This design was run with a modified .lib file in place of the original IHP SG13G2 PDK's. Gate delays, capacitances and power were changed (see the excerpt below), so these are not the results of the original IHP SG13G2. The PDK's .lef, .gds and wire RC files are unchanged.

===== config.mk =====
export PLATFORM = ihp-sg13g2
export DESIGN_NAME = kfpga_config_loader
export DESIGN_NICKNAME = d
export VERILOG_FILES = /design/src/rtl/kfpga_pkg.sv /design/src/rtl/kfpga_word_serializer.sv /design/src/rtl/kfpga_config_loader.sv
export SDC_FILE = /design/constraint.sdc
export NUM_CORES = 1
export LEC_CHECK = 0
export BUFFER_PORTS_ARGS = -buffer_cell sg13g2_buf_2
export CAP_MARGIN = 20
export CORE_MARGIN = 22
export CORE_UTILIZATION = 57
export CTS_CLUSTER_DIAMETER = 120
export DETAILED_ROUTE_END_ITERATION = 8
export LIB_FILES = /design/modified/sg13g2_stdcell_typ_1p20V_25C.lib
export PLACE_DENSITY = 0.85
export SLEW_MARGIN = 10
export SYNTH_ARGS = -nofsm -noshare
export SYNTH_HDL_FRONTEND = slang
export SYNTH_SLANG_ARGS = --single-unit

===== constraint.sdc =====
create_clock -name i_clock -period 1.6 [get_ports i_clock]
set_input_delay 0 -clock i_clock [delete_from_list [all_inputs] [get_ports i_clock]]
set_output_delay 0 -clock i_clock [all_outputs]
set_load 0.01 [all_outputs]

===== src/rtl/kfpga_pkg.sv =====
// kfpga_pkg: types and constants shared by the kFPGA configuration loader.
//   loader_state_t     : loader FSM states
//   KFPGA_CHAIN_LENGTH : config chain length of the generated core (IO + logic tiles)
package kfpga_pkg;

   typedef enum logic [1:0] {
      IDLE  = 2'd0,
      CLEAR = 2'd1,
      LOAD  = 2'd2,
      DONE  = 2'd3
   } loader_state_t;

   // Chain length of the default generated core size.
   localparam int unsigned KFPGA_CHAIN_LENGTH = 1008;

endpackage


===== src/rtl/kfpga_word_serializer.sv =====
// kfpga_word_serializer: turns valid/ready bitstream words into a 1 bit/cycle stream, LSB first.
// Ports:
//   i_clock, i_nreset  : clock, synchronous active-low reset
//   i_run              : loader is in LOAD this cycle (shifting/accepting allowed)
//   i_run_next         : loader stays/enters LOAD next cycle; low flushes the word register
//   i_kill             : suppress any shift this cycle (abort)
//   i_final_next       : the shift of the next cycle, if any, is the last chain bit
//   i_data, i_valid    : bitstream word and its valid
//   o_ready            : registered word ready
//   o_bit, o_shift_en  : registered serial bit and shift enable for the chain
//   o_shift_c          : combinational, a bit leaves the word register this cycle
module kfpga_word_serializer #(
   parameter int unsigned WORD_WIDTH = 32
) (
   input  logic                  i_clock,
   input  logic                  i_nreset,
   input  logic                  i_run,
   input  logic                  i_run_next,
   input  logic                  i_kill,
   input  logic                  i_final_next,
   input  logic [WORD_WIDTH-1:0] i_data,
   input  logic                  i_valid,
   output logic                  o_ready,
   output logic                  o_bit,
   output logic                  o_shift_en,
   output logic                  o_shift_c
);

   localparam int unsigned CW = $clog2(WORD_WIDTH + 1);

   logic [WORD_WIDTH-1:0] r_shreg;
   logic [CW-1:0]         r_rem;
   logic                  r_ready;
   logic                  r_bit;
   logic                  r_shift_en;

   logic                  w_shift;
   logic                  w_accept;
   logic [WORD_WIDTH-1:0] w_shreg_next;
   logic [CW-1:0]         w_rem_next;
   logic                  w_ready_next;

   assign w_shift  = i_run & ~i_kill & (r_rem != '0);
   assign w_accept = i_valid & r_ready;

   // Word register next state; a new word replaces the one whose last bit leaves this cycle.
   always_comb begin
      w_shreg_next = r_shreg;
      w_rem_next   = r_rem;
      if (!i_run_next) begin
         w_shreg_next = '0;
         w_rem_next   = '0;
      end else if (w_accept) begin
         w_shreg_next = i_data;
         w_rem_next   = CW'(WORD_WIDTH);
      end else if (w_shift) begin
         w_shreg_next = r_shreg >> 1;
         w_rem_next   = r_rem - CW'(1);
      end
   end

   // Ready one cycle early when only one bit is left, unless that bit completes the chain.
   assign w_ready_next = i_run_next &
                         ((w_rem_next == '0) | ((w_rem_next == CW'(1)) & ~i_final_next));

   always_ff @(posedge i_clock) begin
      if (!i_nreset) begin
         r_shreg    <= '0;
         r_rem      <= '0;
         r_ready    <= 1'b0;
         r_bit      <= 1'b0;
         r_shift_en <= 1'b0;
      end else begin
         r_shreg    <= w_shreg_next;
         r_rem      <= w_rem_next;
         r_ready    <= w_ready_next;
         r_bit      <= w_shift & r_shreg[0];
         r_shift_en <= w_shift;
      end
   end

   assign o_ready    = r_ready;
   assign o_bit      = r_bit;
   assign o_shift_en = r_shift_en;
   assign o_shift_c  = w_shift;

endmodule


===== src/rtl/kfpga_config_loader.sv =====
// kfpga_config_loader: loads a bitstream into the kFPGA core config chain, then releases the core.
// Ports:
//   i_clock, i_nreset        : clock (also the core config_clock), synchronous active-low reset
//   i_start, i_abort         : begin a load (IDLE/DONE only), return to IDLE (wins over start)
//   i_bs_data/valid, o_bs_ready : bitstream word stream, bit 0 shifted first
//   o_core_config_in/enable/nreset, i_core_config_out : config chain interface
//   o_core_nreset, o_core_enable : user-logic reset/enable to the core
//   o_busy, o_done, o_error  : CLEAR/LOAD, DONE, sticky chain length mismatch
module kfpga_config_loader
   import kfpga_pkg::*;
#(
   parameter int unsigned WORD_WIDTH   = 32,
   parameter int unsigned CHAIN_LENGTH = KFPGA_CHAIN_LENGTH,
   parameter int unsigned CLEAR_CYCLES = 4
) (
   input  logic                  i_clock,
   input  logic                  i_nreset,
   input  logic                  i_start,
   input  logic                  i_abort,
   input  logic [WORD_WIDTH-1:0] i_bs_data,
   input  logic                  i_bs_valid,
   output logic                  o_bs_ready,
   output logic                  o_core_config_in,
   input  logic                  i_core_config_out,
   output logic                  o_core_config_enable,
   output logic                  o_core_config_nreset,
   output logic                  o_core_nreset,
   output logic                  o_core_enable,
   output logic                  o_busy,
   output logic                  o_done,
   output logic                  o_error
);

   localparam int unsigned BCW = $clog2(CHAIN_LENGTH + 1);
   localparam int unsigned CCW = $clog2(CLEAR_CYCLES + 1);

   loader_state_t  r_state;
   logic [BCW-1:0] r_bit_count;
   logic [CCW-1:0] r_clr_cnt;
   logic           r_core_config_nreset;
   logic           r_core_nreset;
   logic           r_core_enable;
   logic           r_busy;
   logic           r_done;
   logic           r_error;

   loader_state_t  w_state_next;
   logic           w_shift;
   logic           w_shift_en;
   logic           w_start_ok;
   logic           w_clear_end;
   logic           w_final;
   logic           w_final_next;
   logic           w_run;
   logic           w_run_next;
   logic           w_error_next;

   assign w_start_ok   = i_start & ~i_abort & ((r_state == IDLE) | (r_state == DONE));
   assign w_clear_end  = (r_state == CLEAR) & (r_clr_cnt == CCW'(CLEAR_CYCLES - 1));
   assign w_run        = (r_state == LOAD);
   assign w_final      = w_run & w_shift & (r_bit_count == BCW'(CHAIN_LENGTH - 1));
   assign w_run_next   = (w_state_next == LOAD);
   assign w_final_next = ((r_bit_count + BCW'(w_shift)) == BCW'(CHAIN_LENGTH - 1));

   // The chain was cleared, so any 1 at its end during a shift means it is shorter than expected.
   assign w_error_next = w_start_ok ? 1'b0 : (r_error | (w_shift_en & i_core_config_out));

   // Next-state logic.
   always_comb begin
      w_state_next = r_state;
      if (i_abort) begin
         w_state_next = IDLE;
      end else begin
         case (r_state)
            IDLE, DONE: if (w_start_ok)  w_state_next = CLEAR;
            CLEAR:      if (w_clear_end) w_state_next = LOAD;
            LOAD:       if (w_final)     w_state_next = DONE;
            default:                     w_state_next = IDLE;
         endcase
      end
   end

   // State, counters and registered outputs (outputs follow the state being entered).
   always_ff @(posedge i_clock) begin
      if (!i_nreset) begin
         r_state              <= IDLE;
         r_bit_count          <= '0;
         r_clr_cnt            <= '0;
         r_core_config_nreset <= 1'b1;
         r_core_nreset        <= 1'b0;
         r_core_enable        <= 1'b0;
         r_busy               <= 1'b0;
         r_done               <= 1'b0;
         r_error              <= 1'b0;
      end else begin
         r_state <= w_state_next;
         if (w_start_ok) begin
            r_bit_count <= '0;
            r_clr_cnt   <= '0;
         end else begin
            if (r_state == CLEAR) r_clr_cnt <= r_clr_cnt + CCW'(1);
            if (w_run && w_shift) r_bit_count <= r_bit_count + BCW'(1);
         end
         r_error              <= w_error_next;
         r_core_config_nreset <= (w_state_next != CLEAR);
         r_busy               <= (w_state_next == CLEAR) | (w_state_next == LOAD);
         r_done               <= (w_state_next == DONE);
         r_core_nreset        <= (w_state_next == DONE) & ~w_error_next;
         r_core_enable        <= (w_state_next == DONE) & ~w_error_next;
      end
   end

   kfpga_word_serializer #(
      .WORD_WIDTH (WORD_WIDTH)
   ) u_ser (
      .i_clock      (i_clock),
      .i_nreset     (i_nreset),
      .i_run        (w_run),
      .i_run_next   (w_run_next),
      .i_kill       (i_abort),
      .i_final_next (w_final_next),
      .i_data       (i_bs_data),
      .i_valid      (i_bs_valid),
      .o_ready      (o_bs_ready),
      .o_bit        (o_core_config_in),
      .o_shift_en   (w_shift_en),
      .o_shift_c    (w_shift)
   );

   assign o_core_config_enable = w_shift_en;
   assign o_core_config_nreset = r_core_config_nreset;
   assign o_core_nreset        = r_core_nreset;
   assign o_core_enable        = r_core_enable;
   assign o_busy               = r_busy;
   assign o_done               = r_done;
   assign o_error              = r_error;

endmodule

===== ihp-sg13g2_excerpts/config.mk =====
# Excerpt of ihp-sg13g2/config.mk
# The design's config.mk overrides what is set with ?=.
export DONT_USE_CELLS += \
sg13g2_lgcp_1 \
sg13g2_sighold \
sg13g2_slgcp_1 \
sg13g2_dfrbp_2
export CORE_MARGIN ?= 17.5
export PLACE_DENSITY ?= 0.65
export MIN_ROUTING_LAYER    ?= Metal2
export MAX_ROUTING_LAYER    ?= Metal5

===== ihp-sg13g2_excerpts/tech.lef =====
# Excerpt of ihp-sg13g2/lef/sg13g2_tech.lef
LAYER Metal2
  TYPE ROUTING ;
  DIRECTION VERTICAL ;
  PITCH 0.48 ;
  WIDTH 0.20 ;
END Metal2
LAYER Metal3
  TYPE ROUTING ;
  DIRECTION HORIZONTAL ;
  PITCH 0.42 ;
  WIDTH 0.20 ;
END Metal3
LAYER Metal4
  TYPE ROUTING ;
  DIRECTION VERTICAL ;
  PITCH 0.48 ;
  WIDTH 0.20 ;
END Metal4
LAYER Metal5
  TYPE ROUTING ;
  DIRECTION HORIZONTAL ;
  PITCH 0.42 ;
  WIDTH 0.20 ;
END Metal5
# Excerpt of ihp-sg13g2/lef/sg13g2_stdcell.lef
SITE CoreSite
  CLASS CORE ;
  SIZE 0.48 BY 3.78 ;
END CoreSite

===== ihp-sg13g2_excerpts/setRC.tcl =====
# Excerpt of ihp-sg13g2/setRC.tcl
# Resistance in kohm and capacitance in pF, per um of wire. Final timing uses extracted values instead.
set_layer_rc -layer Metal2 -resistance 2.53519E-03 -capacitance 1.69121E-04
set_layer_rc -layer Metal3 -resistance 1.54329E-03 -capacitance 1.82832E-04
set_layer_rc -layer Metal4 -resistance 6.31424E-04 -capacitance 1.66454E-04
set_layer_rc -layer Metal5 -resistance 6.84051E-04 -capacitance 8.57431E-05
set_wire_rc -signal -resistance 2.07259E-03 -capacitance 1.73072E-04
set_wire_rc -clock -resistance 2.48603E-03 -capacitance 1.44812E-04

===== ihp-sg13g2_excerpts/modified/cells.lib =====
/* modified .lib: these are not the original PDK's values */
/* An excerpt, not the whole library; the values are the modified ones that the flow read. Cells:
   for some kinds of gate, the type with the most instances after synthesis of run 1. Some cells of
   the worst setup path after synthesis of run 1 are included. Delay tables are given for some arcs
   of that path, cut to the rows and columns near its slews and loads. The other tables are samples,
   cut to their first index points. Everything else is left out. */
/* /design/modified/sg13g2_stdcell_typ_1p20V_25C.lib (modified) */
library (sg13g2_stdcell_typ_1p20V_25C) {
  delay_model : table_lookup;
  capacitive_load_unit (1,pf);
  leakage_power_unit : "1pW";
  time_unit : "1ns";
  voltage_unit : "1V";
  input_threshold_pct_fall : 50;
  input_threshold_pct_rise : 50;
  nom_voltage : 1.2;
  output_threshold_pct_fall : 50;
  output_threshold_pct_rise : 50;
  slew_lower_threshold_pct_fall : 20;
  slew_lower_threshold_pct_rise : 20;
  slew_upper_threshold_pct_fall : 80;
  slew_upper_threshold_pct_rise : 80;
  power_lut_template (POWER_7x7ds1) {
    variable_1 : input_transition_time;
    variable_2 : total_output_net_capacitance;
  }
  lu_table_template (TIMING_DELAY_7x7ds1) {
    variable_1 : input_net_transition;
    variable_2 : total_output_net_capacitance;
  }
  power_lut_template (passive_POWER_7x1ds1) {
    variable_1 : input_transition_time;
  }
  cell (sg13g2_a21oi_1) {
    area : 9.072;
    cell_leakage_power : 164.847;
    pin (Y) {
      direction : "output";
      function : "!((A1*A2)+B1)";
      internal_power () {
        related_pin : "B1";
        rise_power (POWER_7x7ds1) {
          index_1 ("0.0186, 0.0966");
          index_2 ("0.001, 0.0234");
          values ( \
            "0.00255754, 0.00306783", \
            "0.00248975, 0.00278401" \
          );
        }
      }
    }
    pin (A1) {
      direction : "input";
      capacitance : 0.00355643;
    }
    pin (A2) {
      direction : "input";
      capacitance : 0.0035984;
    }
    pin (B1) {
      direction : "input";
      capacitance : 0.00339638;
    }
  }
  cell (sg13g2_a21oi_2) {
    area : 14.5152;
    pin (Y) {
      direction : "output";
      function : "!((A1*A2)+B1)";
      timing () {
        related_pin : "A2";
        timing_sense : negative_unate;
        timing_type : combinational;
        cell_rise (TIMING_DELAY_7x7ds1) {
          index_1 ("0.174, 0.3294");
          index_2 ("0.001, 0.0468");
          values ( \
            "0.12006, 0.313298", \
            "0.146105, 0.375742" \
          );
        }
      }
    }
    pin (A1) {
      direction : "input";
      capacitance : 0.00685939;
    }
    pin (A2) {
      direction : "input";
      capacitance : 0.00717473;
    }
    pin (B1) {
      direction : "input";
      capacitance : 0.00665533;
    }
  }
  cell (sg13g2_and2_1) {
    area : 9.072;
    cell_leakage_power : 231.185;
    pin (X) {
      direction : "output";
      function : "(A*B)";
      timing () {
        related_pin : "A";
        timing_sense : positive_unate;
        timing_type : combinational;
        cell_rise (TIMING_DELAY_7x7ds1) {
          index_1 ("0.0186, 0.0966");
          index_2 ("0.001, 0.0234");
          values ( \
            "0.0901646, 0.183712", \
            "0.133943, 0.228813" \
          );
        }
      }
    }
    pin (A) {
      direction : "input";
      capacitance : 0.00292394;
    }
    pin (B) {
      direction : "input";
      capacitance : 0.00291654;
    }
  }
  cell (sg13g2_buf_1) {
    area : 7.2576;
    cell_leakage_power : 257.039;
    pin (X) {
      direction : "output";
      function : "A";
    }
    pin (A) {
      direction : "input";
      capacitance : 0.00264817;
    }
  }
  cell (sg13g2_buf_4) {
    area : 14.5152;
    pin (X) {
      direction : "output";
      function : "A";
      timing () {
        related_pin : "A";
        timing_sense : positive_unate;
        timing_type : combinational;
        cell_fall (TIMING_DELAY_7x7ds1) {
          index_1 ("0.0186, 0.0966, 0.174");
          index_2 ("0.001, 0.0936");
          values ( \
            "0.0555757, 0.112715", \
            "0.0888621, 0.146899", \
            "0.110827, 0.170721" \
          );
        }
      }
    }
    pin (A) {
      direction : "input";
      capacitance : 0.00433152;
    }
  }
  cell (sg13g2_dfrbpq_1) {
    area : 48.9888;
    cell_leakage_power : 663.671;
    pin (Q) {
      direction : "output";
      function : "IQ";
      timing () {
        related_pin : "CLK";
        timing_sense : non_unate;
        timing_type : rising_edge;
        cell_rise (TIMING_DELAY_7x7ds1) {
          index_1 ("0.0186, 0.0966, 0.174");
          index_2 ("0.001, 0.0234");
          values ( \
            "0.178196, 0.252574", \
            "0.221027, 0.29606", \
            "0.250289, 0.325185" \
          );
        }
      }
    }
    pin (CLK) {
      direction : "input";
      capacitance : 0.00315744;
      internal_power () {
        rise_power (passive_POWER_7x1ds1) {
          index_1 ("0.0186, 0.0966");
          values ( \
            "0.00806416, 0.00778216" \
          );
        }
      }
    }
    pin (D) {
      direction : "input";
      capacitance : 0.00161837;
    }
    pin (RESET_B) {
      direction : "input";
      capacitance : 0.00579879;
    }
    ff (IQ,IQN) {
      clear : "RESET_B'";
      clocked_on : "CLK";
      next_state : "D";
    }
  }
  cell (sg13g2_inv_1) {
    area : 5.4432;
    cell_leakage_power : 122.226;
    pin (Y) {
      direction : "output";
      function : "!(A)";
      timing () {
        related_pin : "A";
        timing_sense : negative_unate;
        timing_type : combinational;
        cell_rise (TIMING_DELAY_7x7ds1) {
          index_1 ("0.0186, 0.0966, 0.174");
          index_2 ("0.001, 0.0234");
          values ( \
            "0.0201534, 0.083199", \
            "0.0390367, 0.124831", \
            "0.0484701, 0.157809" \
          );
        }
      }
    }
    pin (A) {
      direction : "input";
      capacitance : 0.00246601;
    }
  }
  cell (sg13g2_mux2_1) {
    area : 18.144;
    cell_leakage_power : 504.995;
    pin (X) {
      direction : "output";
      function : "(!S*A0)+(S*A1)";
      timing () {
        related_pin : "A0";
        timing_sense : positive_unate;
        timing_type : combinational;
        cell_rise (TIMING_DELAY_7x7ds1) {
          index_1 ("0.0186, 0.0966, 0.174");
          index_2 ("0.001, 0.0234, 0.039");
          values ( \
            "0.0886492, 0.167891, 0.2177", \
            "0.128499, 0.208114, 0.258031", \
            "0.155616, 0.236233, 0.286311" \
          );
        }
      }
    }
    pin (A0) {
      direction : "input";
      capacitance : 0.00241908;
    }
    pin (A1) {
      direction : "input";
      capacitance : 0.00250961;
    }
    pin (S) {
      direction : "input";
      capacitance : 0.00439377;
    }
  }
  cell (sg13g2_nand2_1) {
    area : 7.2576;
    cell_leakage_power : 140.555;
    pin (Y) {
      direction : "output";
      function : "!(A*B)";
      internal_power () {
        related_pin : "B";
        rise_power (POWER_7x7ds1) {
          index_1 ("0.0186, 0.0966");
          index_2 ("0.001, 0.0234");
          values ( \
            "0.00164961, 0.00177438", \
            "0.0015206, 0.00165926" \
          );
        }
      }
    }
    pin (A) {
      direction : "input";
      capacitance : 0.00305909;
    }
    pin (B) {
      direction : "input";
      capacitance : 0.00315681;
    }
  }
  cell (sg13g2_nand3_1) {
    area : 9.072;
    pin (Y) {
      direction : "output";
      function : "!(A*B*C)";
      timing () {
        related_pin : "A";
        timing_sense : negative_unate;
        timing_type : combinational;
        cell_fall (TIMING_DELAY_7x7ds1) {
          index_1 ("0.0186, 0.0966");
          index_2 ("0.001, 0.0234, 0.039");
          values ( \
            "0.0421724, 0.173033, 0.262374", \
            "0.0666438, 0.208398, 0.298247" \
          );
        }
      }
    }
    pin (A) {
      direction : "input";
      capacitance : 0.00305256;
    }
    pin (B) {
      direction : "input";
      capacitance : 0.00319006;
    }
    pin (C) {
      direction : "input";
      capacitance : 0.00315792;
    }
  }
  cell (sg13g2_nor2_1) {
    area : 7.2576;
    cell_leakage_power : 111.117;
    pin (Y) {
      direction : "output";
      function : "!(A+B)";
    }
    pin (A) {
      direction : "input";
      capacitance : 0.00340556;
    }
    pin (B) {
      direction : "input";
      capacitance : 0.00326935;
    }
  }
  cell (sg13g2_nor3_2) {
    area : 16.3296;
    pin (Y) {
      direction : "output";
      function : "!(A+B+C)";
      timing () {
        related_pin : "A";
        timing_sense : negative_unate;
        timing_type : combinational;
        cell_rise (TIMING_DELAY_7x7ds1) {
          index_1 ("0.0186, 0.0966, 0.174");
          index_2 ("0.001, 0.0468");
          values ( \
            "0.0963522, 0.378828", \
            "0.130949, 0.416582", \
            "0.151489, 0.446579" \
          );
        }
      }
    }
    pin (A) {
      direction : "input";
      capacitance : 0.00645085;
    }
    pin (B) {
      direction : "input";
      capacitance : 0.00644202;
    }
    pin (C) {
      direction : "input";
      capacitance : 0.00624047;
    }
  }
  cell (sg13g2_o21ai_1) {
    area : 9.072;
    cell_leakage_power : 187.427;
    pin (Y) {
      direction : "output";
      function : "!((A1+A2)*B1)";
      timing () {
        related_pin : "A1";
        timing_sense : negative_unate;
        timing_type : combinational;
        cell_rise (TIMING_DELAY_7x7ds1) {
          index_1 ("0.0186, 0.0966, 0.174");
          index_2 ("0.001, 0.0234, 0.039");
          values ( \
            "0.0695152, 0.232572, 0.344223", \
            "0.0991622, 0.266273, 0.378219", \
            "0.118439, 0.295116, 0.407471" \
          );
        }
      }
    }
    pin (A1) {
      direction : "input";
      capacitance : 0.00350641;
    }
    pin (A2) {
      direction : "input";
      capacitance : 0.00347422;
    }
    pin (B1) {
      direction : "input";
      capacitance : 0.00333802;
    }
  }
  cell (sg13g2_or4_1) {
    area : 14.5152;
    cell_leakage_power : 326.407;
    pin (X) {
      direction : "output";
      function : "(A+B+C+D)";
      timing () {
        related_pin : "A";
        timing_sense : positive_unate;
        timing_type : combinational;
        cell_rise (TIMING_DELAY_7x7ds1) {
          index_1 ("0.0186, 0.0966, 0.174");
          index_2 ("0.001, 0.0234");
          values ( \
            "0.0749805, 0.152282", \
            "0.122799, 0.199931", \
            "0.155843, 0.234345" \
          );
        }
      }
    }
    pin (A) {
      direction : "input";
      capacitance : 0.00279488;
    }
    pin (B) {
      direction : "input";
      capacitance : 0.00269692;
    }
    pin (C) {
      direction : "input";
      capacitance : 0.00266154;
    }
    pin (D) {
      direction : "input";
      capacitance : 0.00257287;
    }
  }
  cell (sg13g2_tiehi) {
    area : 7.2576;
    cell_leakage_power : 161.424;
    pin (L_HI) {
      direction : "output";
      function : "1";
    }
  }
  cell (sg13g2_xor2_1) {
    area : 14.5152;
    cell_leakage_power : 467.587;
    pin (X) {
      direction : "output";
      function : "(A^B)";
      timing () {
        related_pin : "A";
        timing_sense : non_unate;
        timing_type : combinational;
        cell_rise (TIMING_DELAY_7x7ds1) {
          index_1 ("0.0186, 0.0966");
          index_2 ("0.001, 0.0234");
          values ( \
            "0.0528536, 0.1716", \
            "0.0786056, 0.20139" \
          );
        }
      }
    }
    pin (A) {
      direction : "input";
      capacitance : 0.0064347;
    }
    pin (B) {
      direction : "input";
      capacitance : 0.00575188;
    }
  }
}

# results with the modified .lib
Use of the excerpt's cells after synthesis of run 1:

Instances and area
* dfrbpq_1: number 61, total area 2988.3 sq um
* nand2_1: number 41, total area 297.6 sq um
* a21oi_1: number 39, total area 353.8 sq um
* inv_1: number 36, total area 196.0 sq um
* nor2_1: number 14, total area 101.6 sq um
* buf_1: number 13, total area 94.3 sq um
* and2_1: number 10, total area 90.7 sq um
* xor2_1: number 8, total area 116.1 sq um
* nand3_1: number 8, total area 72.6 sq um
* o21ai_1: number 8, total area 72.6 sq um
* nor3_2: number 6, total area 98.0 sq um
* buf_4: number 4, total area 58.1 sq um
* mux2_1: number 2, total area 36.3 sq um
* or4_1: number 2, total area 29.0 sq um
* a21oi_2: number 1, total area 14.5 sq um
* tiehi: number 1, total area 7.3 sq um
* types not in the excerpt (15): number 70, total area 947.1 sq um
* total: number 324, total area 5573.8 sq um

Worst setup path after synthesis of run 1, arc by arc:

OpenSTA, ideal clock, no wires.

* kind: register -> register
* launch clock arrival: 0.0000 ns

Arc by arc
* dfrbpq_1: timing arc CLK to Q, edge in and out rise to rise, input transition 0.0000 ns, load capacitance 0.0188 pF, arc delay 0.2270 ns, arrival at the output 0.2270 ns
* nor2b_2: timing arc B_N to Y, edge in and out rise to rise, input transition 0.0976 ns, load capacitance 0.0147 pF, arc delay 0.2174 ns, arrival at the output 0.4444 ns
* nand4_1: timing arc D to Y, edge in and out rise to fall, input transition 0.1188 ns, load capacitance 0.0238 pF, arc delay 0.2882 ns, arrival at the output 0.7326 ns
* a21oi_2: timing arc A2 to Y, edge in and out fall to rise, input transition 0.2779 ns, load capacitance 0.0047 pF, arc delay 0.1550 ns, arrival at the output 0.8877 ns
* nand3_1: timing arc A to Y, edge in and out rise to fall, input transition 0.0930 ns, load capacitance 0.0042 pF, arc delay 0.0854 ns, arrival at the output 0.9730 ns
* buf_4: timing arc A to X, edge in and out fall to fall, input transition 0.0681 ns, load capacitance 0.0394 pF, arc delay 0.1007 ns, arrival at the output 1.0737 ns
* buf_8: timing arc A to X, edge in and out fall to fall, input transition 0.0406 ns, load capacitance 0.0490 pF, arc delay 0.0805 ns, arrival at the output 1.1542 ns
* nor3_2: timing arc A to Y, edge in and out fall to rise, input transition 0.0306 ns, load capacitance 0.0016 pF, arc delay 0.1054 ns, arrival at the output 1.2596 ns

* arrival time: 1.2596 ns
* data required time: 1.4436 ns
* slack: 0.1839 ns

# results with the modified .lib
==> flow_summary.ini, run 1 <==
[sta]
clock_skew_ns = 0.00551
timing_hold_violations_final = 0
drv_fanout = 1
final.hold.worst_slack_ns = 0.0393
setup-violations-final = 0
post-route-period-util_pct = 95.4
clock.fmax_mhz = 655
tightestPinTransition_ns = 0.381
fin_crit_ns = 1.53
max-slew-margin-rel_pct = 84.8
setup_slack_ns = 0.0743
report.final.slew_viol_count = 0

[synthesis]
ys_ff_latch = 61
synthFlopType = sg13g2_dfrbpq_1
post_synth_inst_count = 324
synth.cell_area_mm2 = 0.00557
synth_sequential_area_ratio_pct = 53.6
yosys_warnings = 1
synth.avg_cell_area_um2 = 17.2
yosys.cell_types.count = 31

[place]
io_buffer_count = 46
gp_congestion = 0.508
detailedPlace.worstSlack_ns = 0.00999
dpl.hpwl_um = 7830
post_dp_cell_area_mm2 = 0.00645

[floorplanning]
io_pins = 47
std_cell_rows = 25
die_extent_in_x_um = 143
num_tap_cells = 0
initial_core_util_pct = 59.9
floorplan.die.height_um = 143
dieArea_mm2 = 0.0204
fp.coreArea_mm2 = 0.00930

[final_layout]
final_net_count = 548
final_design_area_no_fill_mm2 = 0.00756
final_cell_mix = 61 x sg13g2_tiehi, 57 x sg13g2_dfrbpq_1, 55 x sg13g2_buf_2
layout-area-overhead-vs-synth_pct = 35.7
layout-drive-gt1-share_pct = 18.2
layout_commonest_cell = sg13g2_tiehi
number_of_inserted_diodes = 0

[route]
via_cell_ratio = 5.64
remaining_drc_errors = 0
first_iter_violations = 256
routedWlPerCell_um = 22.9
routed-via-count = 2884
number_of_nets_with_antenna_violations_after_routing = 0
drt-total-wl_um = 11700
drtPass1Iterations = 4

[power]
leakage_component_of_the_power_nw = 368
power_density_mw_per_mm2 = 398
vdd.ir_drop.worst_uv = 6900

[critical_path]
worst_setup_path_end_kind = flip-flop
timing.reg2reg.worst_path_depth = 8
r2r-start = u_ser.r_rem[3]
timing.critical_path.from = u_ser.r_rem[3]
crit_path_start_kind = flip-flop
worst_path_arrival_time_ns = 1.67
critical_path_start_end_classification = flip-flop to flip-flop
critical_path_peak_fanout = 7
required_ns = 1.75

[clocking]
cts_inserted_buffers = 17
clock_tree.htree_level_count = 4
worstSkewPairLatency_ns = 0.31
tritoncts_num_sinks = 61
worst_setup_hold_path_clk_slew_ns = 0.03
tritoncts_clock_tree = done
ctsRootBufferMaster = sg13g2_buf_4
ctsLongestPathBuffers = 2

[worst_hold_path]
min_path_cells = 3
holdCritStartpoint = i_start
worst_hold_path_type = primary input to flip-flop

[grt]
grt_overflow_total = 0
global_route_wire_length_before_repair_um = 18000
antenna_found_initial = 0
total_global_routing_track_utilization_pct = 8.06
first_global_vias = 2782
largest_net_degree_at_the_start_of_global_routing = 17

[status]
status = finished, violations left
violated_checks = fanout limit

[flow_run]
max-cap-violations = 0
==> repair_timing <==
action | in CTS | in global routing
hold endpoints to repair | 36 | 0
gates resized for setup | 0 | 12
setup buffers | 1 | 10
pin swaps | 1 | 5
hold buffers | 35 | 0
endpoints found under the setup margin | 4 | 34
==> Yosys cell counts, types with 7 or more instances <==
master           count  area share [%]
sg13g2_nor2_1       14             1.8
sg13g2_a221oi_1     33             8.6
sg13g2_inv_1        36             3.5
sg13g2_xor2_1        8             2.1
sg13g2_nand3_1       8             1.3
sg13g2_and2_1       10             1.6
sg13g2_dfrbpq_1     61              54
sg13g2_o21ai_1       8             1.3
sg13g2_nand2_1      41             5.3
sg13g2_nand4_1       7             1.4
sg13g2_a21oi_1      39             6.3
sg13g2_buf_1        13             1.7
==> final timing paths <==
path / end / slack [ns]
setup reg to reg: u_ser.r_shreg[17] / 0.07
hold reg to reg: u_ser.o_bit / 0.35
setup / recovery: u_ser.r_shreg[17] / 0.07
hold / removal: r_state[1] / 0.04
==> report_power, final <==
| group | total, mW | internal, mW | switching, mW |
|---|---|---|---|
| logic | 0.146 | 0.0853 | 0.0603 |
| registers | 1.51 | 1.51 | 0.00170 |
| clock network | 1.36 | 0.866 | 0.490 |
==> kinds of logic after synthesis <==
family,Yosys count,synth area share [%]
xor gates and xnor gates,12,3.13
AOI/OAI and AO/OA,84,17.2
other,1,0.130
buffers and inverters,59,8.27
and+or+nand+nor,105,17.0
DFF,61,53.6
muxes,2,0.651
==> cell type report <==
type / count / area, um^2
Clock buffer: 20 / 419
Fill cell: 341 / 1740
Inverter: 36 / 196
Multi-Input combinational cell: 203 / 2130
Sequential cell: 61 / 3000
Tie cell: 61 / 443
Timing Repair Buffer: 130 / 1380
==> metrics by stage <==
step / utilization [%] / cells / power [mW] / TNS, ns
2_1_floorplan: - / 384 / 1.56 / 0
3_3_place_gp: 69.4 / 445 / 1.60 / 0
4_1_cts: 80.2 / 501 / 3.00 / 0
3_5_place_dp: 69.4 / 445 / 1.60 / 0
6_report: 81.3 / 511 / 3.01 / 0
5_1_grt: 81.3 / 511 / 3.10 / -0.00843
==> registers in the layout, summed over array words and instances (netlist names) <==
signal / flops
u_ser.r_shreg: 32
r_bit_count: 10
u_ser.r_rem: 6
r_clr_cnt: 3
r_state: 2
o_busy: 1
o_core_config_nreset: 1
o_core_enable: 1
o_done: 1
o_error: 1
u_ser.o_bit: 1
u_ser.o_ready: 1
u_ser.o_shift_en: 1
==> layer usage <==
metal / wire, um / share of wire [%] / track usage (%)
Metal2: 6470 / 55 / 22.6
Metal3: 4360 / 37 / 10.8
Metal4: 881 / 7.5 / 0.468
Metal5: 0 / 0 / 0
==> worst max-delay path, stage by stage, from the launching register on <==
cell and delay [ns]:
sg13g2_dfrbpq_2 0.23, sg13g2_nor4_2 0.28, sg13g2_nand2_2 0.10, sg13g2_buf_1 0.08, sg13g2_and2_2 0.16, sg13g2_buf_1 0.10, sg13g2_buf_1 0.13, sg13g2_a21oi_1 0.16
sg13g2_a221oi_1 0.13
(Power assumes the default switching activity.)
==> run 2: changes to the inputs <==
CELL_PAD_IN_SITES_DETAIL_PLACEMENT = 2   (was unset)
CELL_PAD_IN_SITES_GLOBAL_PLACEMENT = 2   (was unset)
CORE_UTILIZATION = 38   (was 57)
PLACE_DENSITY = 0.84   (was 0.85)
RECOVER_POWER = 50   (was unset)
# results with the modified .lib
==> run 2 against run 1 <==
  * The run ends with fanout limit, setup timing unresolved
  * Clock skew increased by 0.0025 ns
  * Critical endpoint is now u_ser.r_shreg[27]
  * Worst hold slack worse by 0.027 ns
  * Register-to-register slack worse by 0.13 ns
  * Critical path type unchanged
  * Wire length rose by 35%
  * Via count grew 7.7%
  * Largest cell class unchanged
  * Highest routed layer unchanged
==> flow_summary.ini, run 2 (same netlist as run 1, synthesis figures left out) <==
[grt]
grtUsagemetal4_pct = 0
largest_net_degree_at_the_start_of_global_routing = 17
global_route_wire_length_before_repair_um = 22400
grt_overflow_total = 0
grtUsagemetal3_pct = 9.38
first_global_vias = 3107
grt.metal2_usage_pct = 22.3
top_usage_layer = Metal2
antenna_found_initial = 0
total_global_routing_track_utilization_pct = 7.52

[critical_path]
cp_slowest_cell = sg13g2_a221oi_1
crit-reg2reg-capture = u_ser.r_shreg[27]
critPathTopFamily = simple AND/OR/NAND/NOR gates
required_ns = 1.66
worst_path_largest_cell_delay_ns = 0.29
worst_setup_path_end_kind = flip-flop
worst_path_arrival_time_ns = 1.71
crit_path_end = u_ser.r_shreg[27]
rrSetupSlack_ns = -0.06
critical_path_depth = 8
critical_path_buf_inv_count = 3
chain_of_cells_forming_the_critical_path = nor2b_2, nand4_1, buf_2, a21oi_2, nand3_1, buf_2, buf_1, a221oi_1
r2r-start = r_state[0]
timing.critical_path.from = r_state[0]
critical_path_peak_fanout = 6
timing.reg2reg.worst_path_depth = 8
critical_path.most_common_cell = sg13g2_buf_2
crit_path_start_kind = flip-flop
critical_path_start_end_classification = flip-flop to flip-flop

[final_layout]
final_cell_mix = 61 x sg13g2_tiehi, 58 x sg13g2_dfrbpq_1, 53 x sg13g2_buf_2
top_register = u_ser.r_shreg
largest_registers = u_ser.r_shreg: 32 flops, r_bit_count: 10 flops, u_ser.r_rem: 6 flops
number_of_inserted_diodes = 0
layout-drive-gt1-share_pct = 18.6
finish.cell_count_without_fillers = 521
final_design_area_no_fill_mm2 = 0.00770
largest_reg_flops = 32
layout-area-overhead-vs-synth_pct = 38.1
layout_commonest_cell = sg13g2_tiehi
final_net_count = 558

[clocking]
clock_tree.htree_level_count = 4
cts_inserted_buffers = 17
worst_setup_hold_path_clk_slew_ns = 0.03
ctsLongestPathBuffers = 2
tritoncts_clock_tree = done
ctsRootBufferMaster = sg13g2_buf_4
worstSkewPairLatency_ns = 0.32
tritoncts_num_sinks = 61

[sta]
fin_crit_ns = 1.66
clock_skew_ns = 0.00804
report.final.slew_viol_count = 0
post-route-period-util_pct = 104
rsz0062_at_grt = true
tightestPinTransition_ns = 0.440
clock.fmax_mhz = 603
setup_slack_ns = -0.0589
timing_hold_violations_final = 0
total_neg_setup_slack_ns = -0.127
setup-violations-final = 3
max-slew-margin-rel_pct = 82.4
drv_fanout = 1

[power]
leakage_component_of_the_power_nw = 1140
vdd.ir_drop.worst_uv = 13100
power_density_mw_per_mm2 = 399

[route]
remaining_drc_errors = 0
first_iter_violations = 194
drt-total-wl_um = 15800
number_of_nets_with_antenna_violations_after_routing = 0
routed-via-count = 3106
via_cell_ratio = 5.96
drtPass1Iterations = 5
routedWlPerCell_um = 30.4

[worst_hold_path]
worst_hold_path_type = primary input to flip-flop

[place]
dpl.hpwl_um = 8800
dp.cells = 449
io_buffer_count = 46
gp_congestion = 0.499
post_dp_cell_area_mm2 = 0.00650

[floorplanning]
io_pins = 47
dieArea_mm2 = 0.0273
fp.coreArea_mm2 = 0.0142
die_extent_in_x_um = 165
floorplan.die.height_um = 165
std_cell_rows = 31
num_tap_cells = 0
initial_core_util_pct = 39.3

[status]
status = finished, violations left
violated_checks = fanout limit, setup timing

[flow_run]
max-cap-violations = 0
-- run 2: worst min-delay path by stage --
stage,start,endpoint,slack [ns],depth (start not counted)
4_1_cts,i_start,r_state[1],0.007,3
3_3_place_gp,i_bs_valid,u_ser.r_rem[1],0.20,2
6_report,i_core_config_out,o_error,0.01,3
5_1_grt,i_core_config_out,o_error,0.03,3
2_1_floorplan,i_bs_valid,u_ser.r_rem[1],0.10,1
3_5_place_dp,i_bs_data[6],u_ser.r_shreg[6],0.20,3
-- run 2: routing by layer --
metal	up-vias	routed length [um]
Metal1	1509	-
Metal2	1514	9830
Metal3	83	5450
Metal4	0	549
Metal5	-	0
-- run 2: worst reg2reg max path, stage delays in order, from the launching register on --
cell	delay (ns)
sg13g2_dfrbpq_2	0.22
sg13g2_nor2b_2	0.17
sg13g2_nand4_1	0.15
sg13g2_buf_2	0.11
sg13g2_a21oi_2	0.10
sg13g2_nand3_1	0.12
sg13g2_buf_2	0.11
sg13g2_buf_1	0.12
sg13g2_a221oi_1	0.29
-- run 2: final cells by class --
class                   count  area [um^2]
inverters                  36          196
clock buffers              20          419
flip-flops and latches     61         2990
tie cells                  61          443
fillers                   877         6480
multi-input cells         203         2150
repair buffers            140         1500
-- run 2: power by group --
group | switching, mW | internal (mW)
Combinational | 0.0689 | 0.0862
Clock | 0.538 | 0.868
Sequential | 0.00127 | 1.51
-- run 2: timing repair --
action | CTS | global route
setup buffers | 3 | 18
endpoints found under the setup margin | 33 | 37
hold buffers | 35 | 0
resized for setup | 0 | 24
endpoints found under the hold margin | 37 | 0
pin swaps | 2 | 11
-- run 2: through the flow --
stage	power [mW]	hold slack (ns)	worst slack [ns]	utilization [%]
finish	3.07	0.0122	-0.0589	54.3
global placement	1.60	0.196	0.0379	45.9
CTS	3.03	0.00661	-0.0150	53.0
floorplan	1.56	0.100	0.184	-
detailed placement	1.60	0.204	-0.0409	45.9
global route	3.15	0.0290	-0.148	54.3
==> run 3: changes to the inputs <==
GPL_TIMING_DRIVEN = 0   (was unset)
# results with the modified .lib
==> run 3 against run 2 <==
  * The flow still finishes with violations (fanout limit, setup timing)
  * Sequential power is essentially flat
  * Cell count grew 3.1%
  * Critical path depth grew 3
  * Worst hold slack worse by 0.0011 ns
  * Sequential cell count did not move
  * Utilization grew 4.0 points
  * Clock power hardly changed
  * Highest routed layer unchanged
==> flow_summary.ini, run 3 (same netlist as run 1, synthesis figures left out) <==
[final_layout]
top_register = u_ser.r_shreg
number_of_inserted_diodes = 0
layout-area-overhead-vs-synth_pct = 48.4
final_design_area_no_fill_mm2 = 0.00827
largest_reg_flops = 32
final_cell_mix = 61 x sg13g2_tiehi, 55 x sg13g2_dfrbpq_1, 54 x sg13g2_buf_1
layout-drive-gt1-share_pct = 25.1
final_net_count = 574
layout_commonest_cell = sg13g2_tiehi
largest_registers = u_ser.r_shreg: 32 flops, r_bit_count: 10 flops, u_ser.r_rem: 6 flops

[sta]
max-slew-margin-rel_pct = 84.7
setup-violations-final = 17
clock_skew_ns = 0.00820
drv_fanout = 1
report.final.slew_viol_count = 0
tightestPinTransition_ns = 0.384
fin_crit_ns = 1.75
rsz0062_at_grt = true
clock.fmax_mhz = 571
timing_hold_violations_final = 0
total_neg_setup_slack_ns = -0.861
final.hold.worst_slack_ns = 0.0111
setup_slack_ns = -0.152
post-route-period-util_pct = 109

[floorplanning]
io_pins = 47
dieArea_mm2 = 0.0273
die_extent_in_x_um = 165
std_cell_rows = 31
floorplan.die.height_um = 165
initial_core_util_pct = 39.3
fp.coreArea_mm2 = 0.0142
num_tap_cells = 0

[clocking]
worstSkewPairLatency_ns = 0.32
cts_inserted_buffers = 17
clock_tree.htree_level_count = 4
worst_setup_hold_path_clk_slew_ns = 0.03
tritoncts_clock_tree = done
ctsRootBufferMaster = sg13g2_buf_4
tritoncts_num_sinks = 61
ctsLongestPathBuffers = 2

[power]
sw_frac_of_total_pct = 20.0
comb_power_share_pct = 5.2
leakage_component_of_the_power_nw = 1070
p_int_mw = 2.46
p_total_mw = 3.08
power_density_mw_per_mm2 = 372
clockPowerShare_pct = 45.8
share_seq_of_total_power_pct = 49.1
vdd.ir_drop.worst_uv = 8630
switching_pwr_mw = 0.616

[critical_path]
critPathTopFamily = simple AND/OR/NAND/NOR gates
worst_path_largest_cell_delay_ns = 0.24
worst_path_arrival_time_ns = 1.86
chain_of_cells_forming_the_critical_path = nor4_2, nand2_1, buf_2, buf_8, nand3_1, nand3_1, buf_4, buf_8, buf_16, buf_1, a221oi_1
critical_path_peak_fanout = 7
critical_path_start_end_classification = flip-flop to flip-flop
critical_path_buf_inv_count = 6
required_ns = 1.70
cp_slowest_cell = sg13g2_nor4_2
crit_path_start_kind = flip-flop
worst_setup_path_end_kind = flip-flop

[route]
routed-via-count = 3401
first_iter_violations = 323
routedWlPerCell_um = 36.4
drt-total-wl_um = 19600
remaining_drc_errors = 0
number_of_nets_with_antenna_violations_after_routing = 0
drtPass1Iterations = 5
via_cell_ratio = 6.33

[place]
detailedPlace.worstSlack_ns = -0.330
post_dp_cell_area_mm2 = 0.00656
io_buffer_count = 46
gp_congestion = 0.499
dpl.hpwl_um = 9890

[status]
status = finished, violations left
violated_checks = fanout limit, setup timing

[grt]
first_global_vias = 3215
total_global_routing_track_utilization_pct = 7.90
largest_net_degree_at_the_start_of_global_routing = 17
antenna_found_initial = 0
grt_overflow_total = 0
global_route_wire_length_before_repair_um = 23200

[flow_run]
max-cap-violations = 0

[worst_hold_path]
worst_hold_path_type = primary input to flip-flop
[run 3: worst paths after layout]
check                                  startpoint                 to  slack (ns)  cells past startpoint
worst max register to register     u_ser.r_rem[2]  u_ser.r_shreg[30]       -0.15                     11
worst max-delay path               u_ser.r_rem[2]  u_ser.r_shreg[30]       -0.15                     11
worst min register to register   u_ser.r_shreg[0]        u_ser.o_bit        0.36                      1
worst min-delay path            i_core_config_out            o_error        0.01                      3
[run 3: power groups by stage]
stage / clock [mW] / combinational [mW] / sequential, mW
global placement: 0 / 0.0768 / 1.52
floorplan: 0 / 0.0352 / 1.52
global route: 1.48 / 0.171 / 1.51
detailed placement: 0 / 0.0803 / 1.52
finish: 1.41 / 0.159 / 1.51
CTS: 1.38 / 0.139 / 1.51
[run 3: final cells by class]
class / instances / area, um^2
Fill cell: 832 / 5900
Sequential cell: 61 / 3000
Multi-Input combinational cell: 203 / 2270
Timing Repair Buffer: 133 / 1620
Tie cell: 61 / 443
Clock buffer: 20 / 419
Buffer: 23 / 319
Inverter: 36 / 196
[run 3: what timing repair did]
action | CTS | global route
setup endpoints to repair | 41 | 37
setup buffers | 11 | 22
pin swaps | 6 | 26
hold endpoints to repair | 38 | 0
hold buffers | 35 | 0
gates resized for setup | 19 | 63
[run 3: per-stage QoR]
step / util, % / instances
global placement: 45.3 / 430
global route: 58.3 / 537
finish: 58.3 / 537
floorplan: - / 384
CTS: 54.3 / 515
detailed placement: 46.3 / 449
[run 3: worst reg2reg max path: stages, from the launching register on]
cell and delay (ns):
sg13g2_dfrbpq_2 0.22, sg13g2_nor4_2 0.24, sg13g2_nand2_1 0.17, sg13g2_buf_2 0.13, sg13g2_buf_8 0.08, sg13g2_nand3_1 0.06
sg13g2_nand3_1 0.10, sg13g2_buf_4 0.12, sg13g2_buf_8 0.08, sg13g2_buf_16 0.07, sg13g2_buf_1 0.08, sg13g2_a221oi_1 0.19
[run 3: layer usage]
layer | global-route usage [%] | up-vias | wire length, um
Metal3 | 10.3 | 171 | 6720
Metal5 | 0 | - | 0
Metal1 | - | 1542 | -
Metal4 | 0 | 0 | 1190
Metal2 | 22.8 | 1688 | 11600
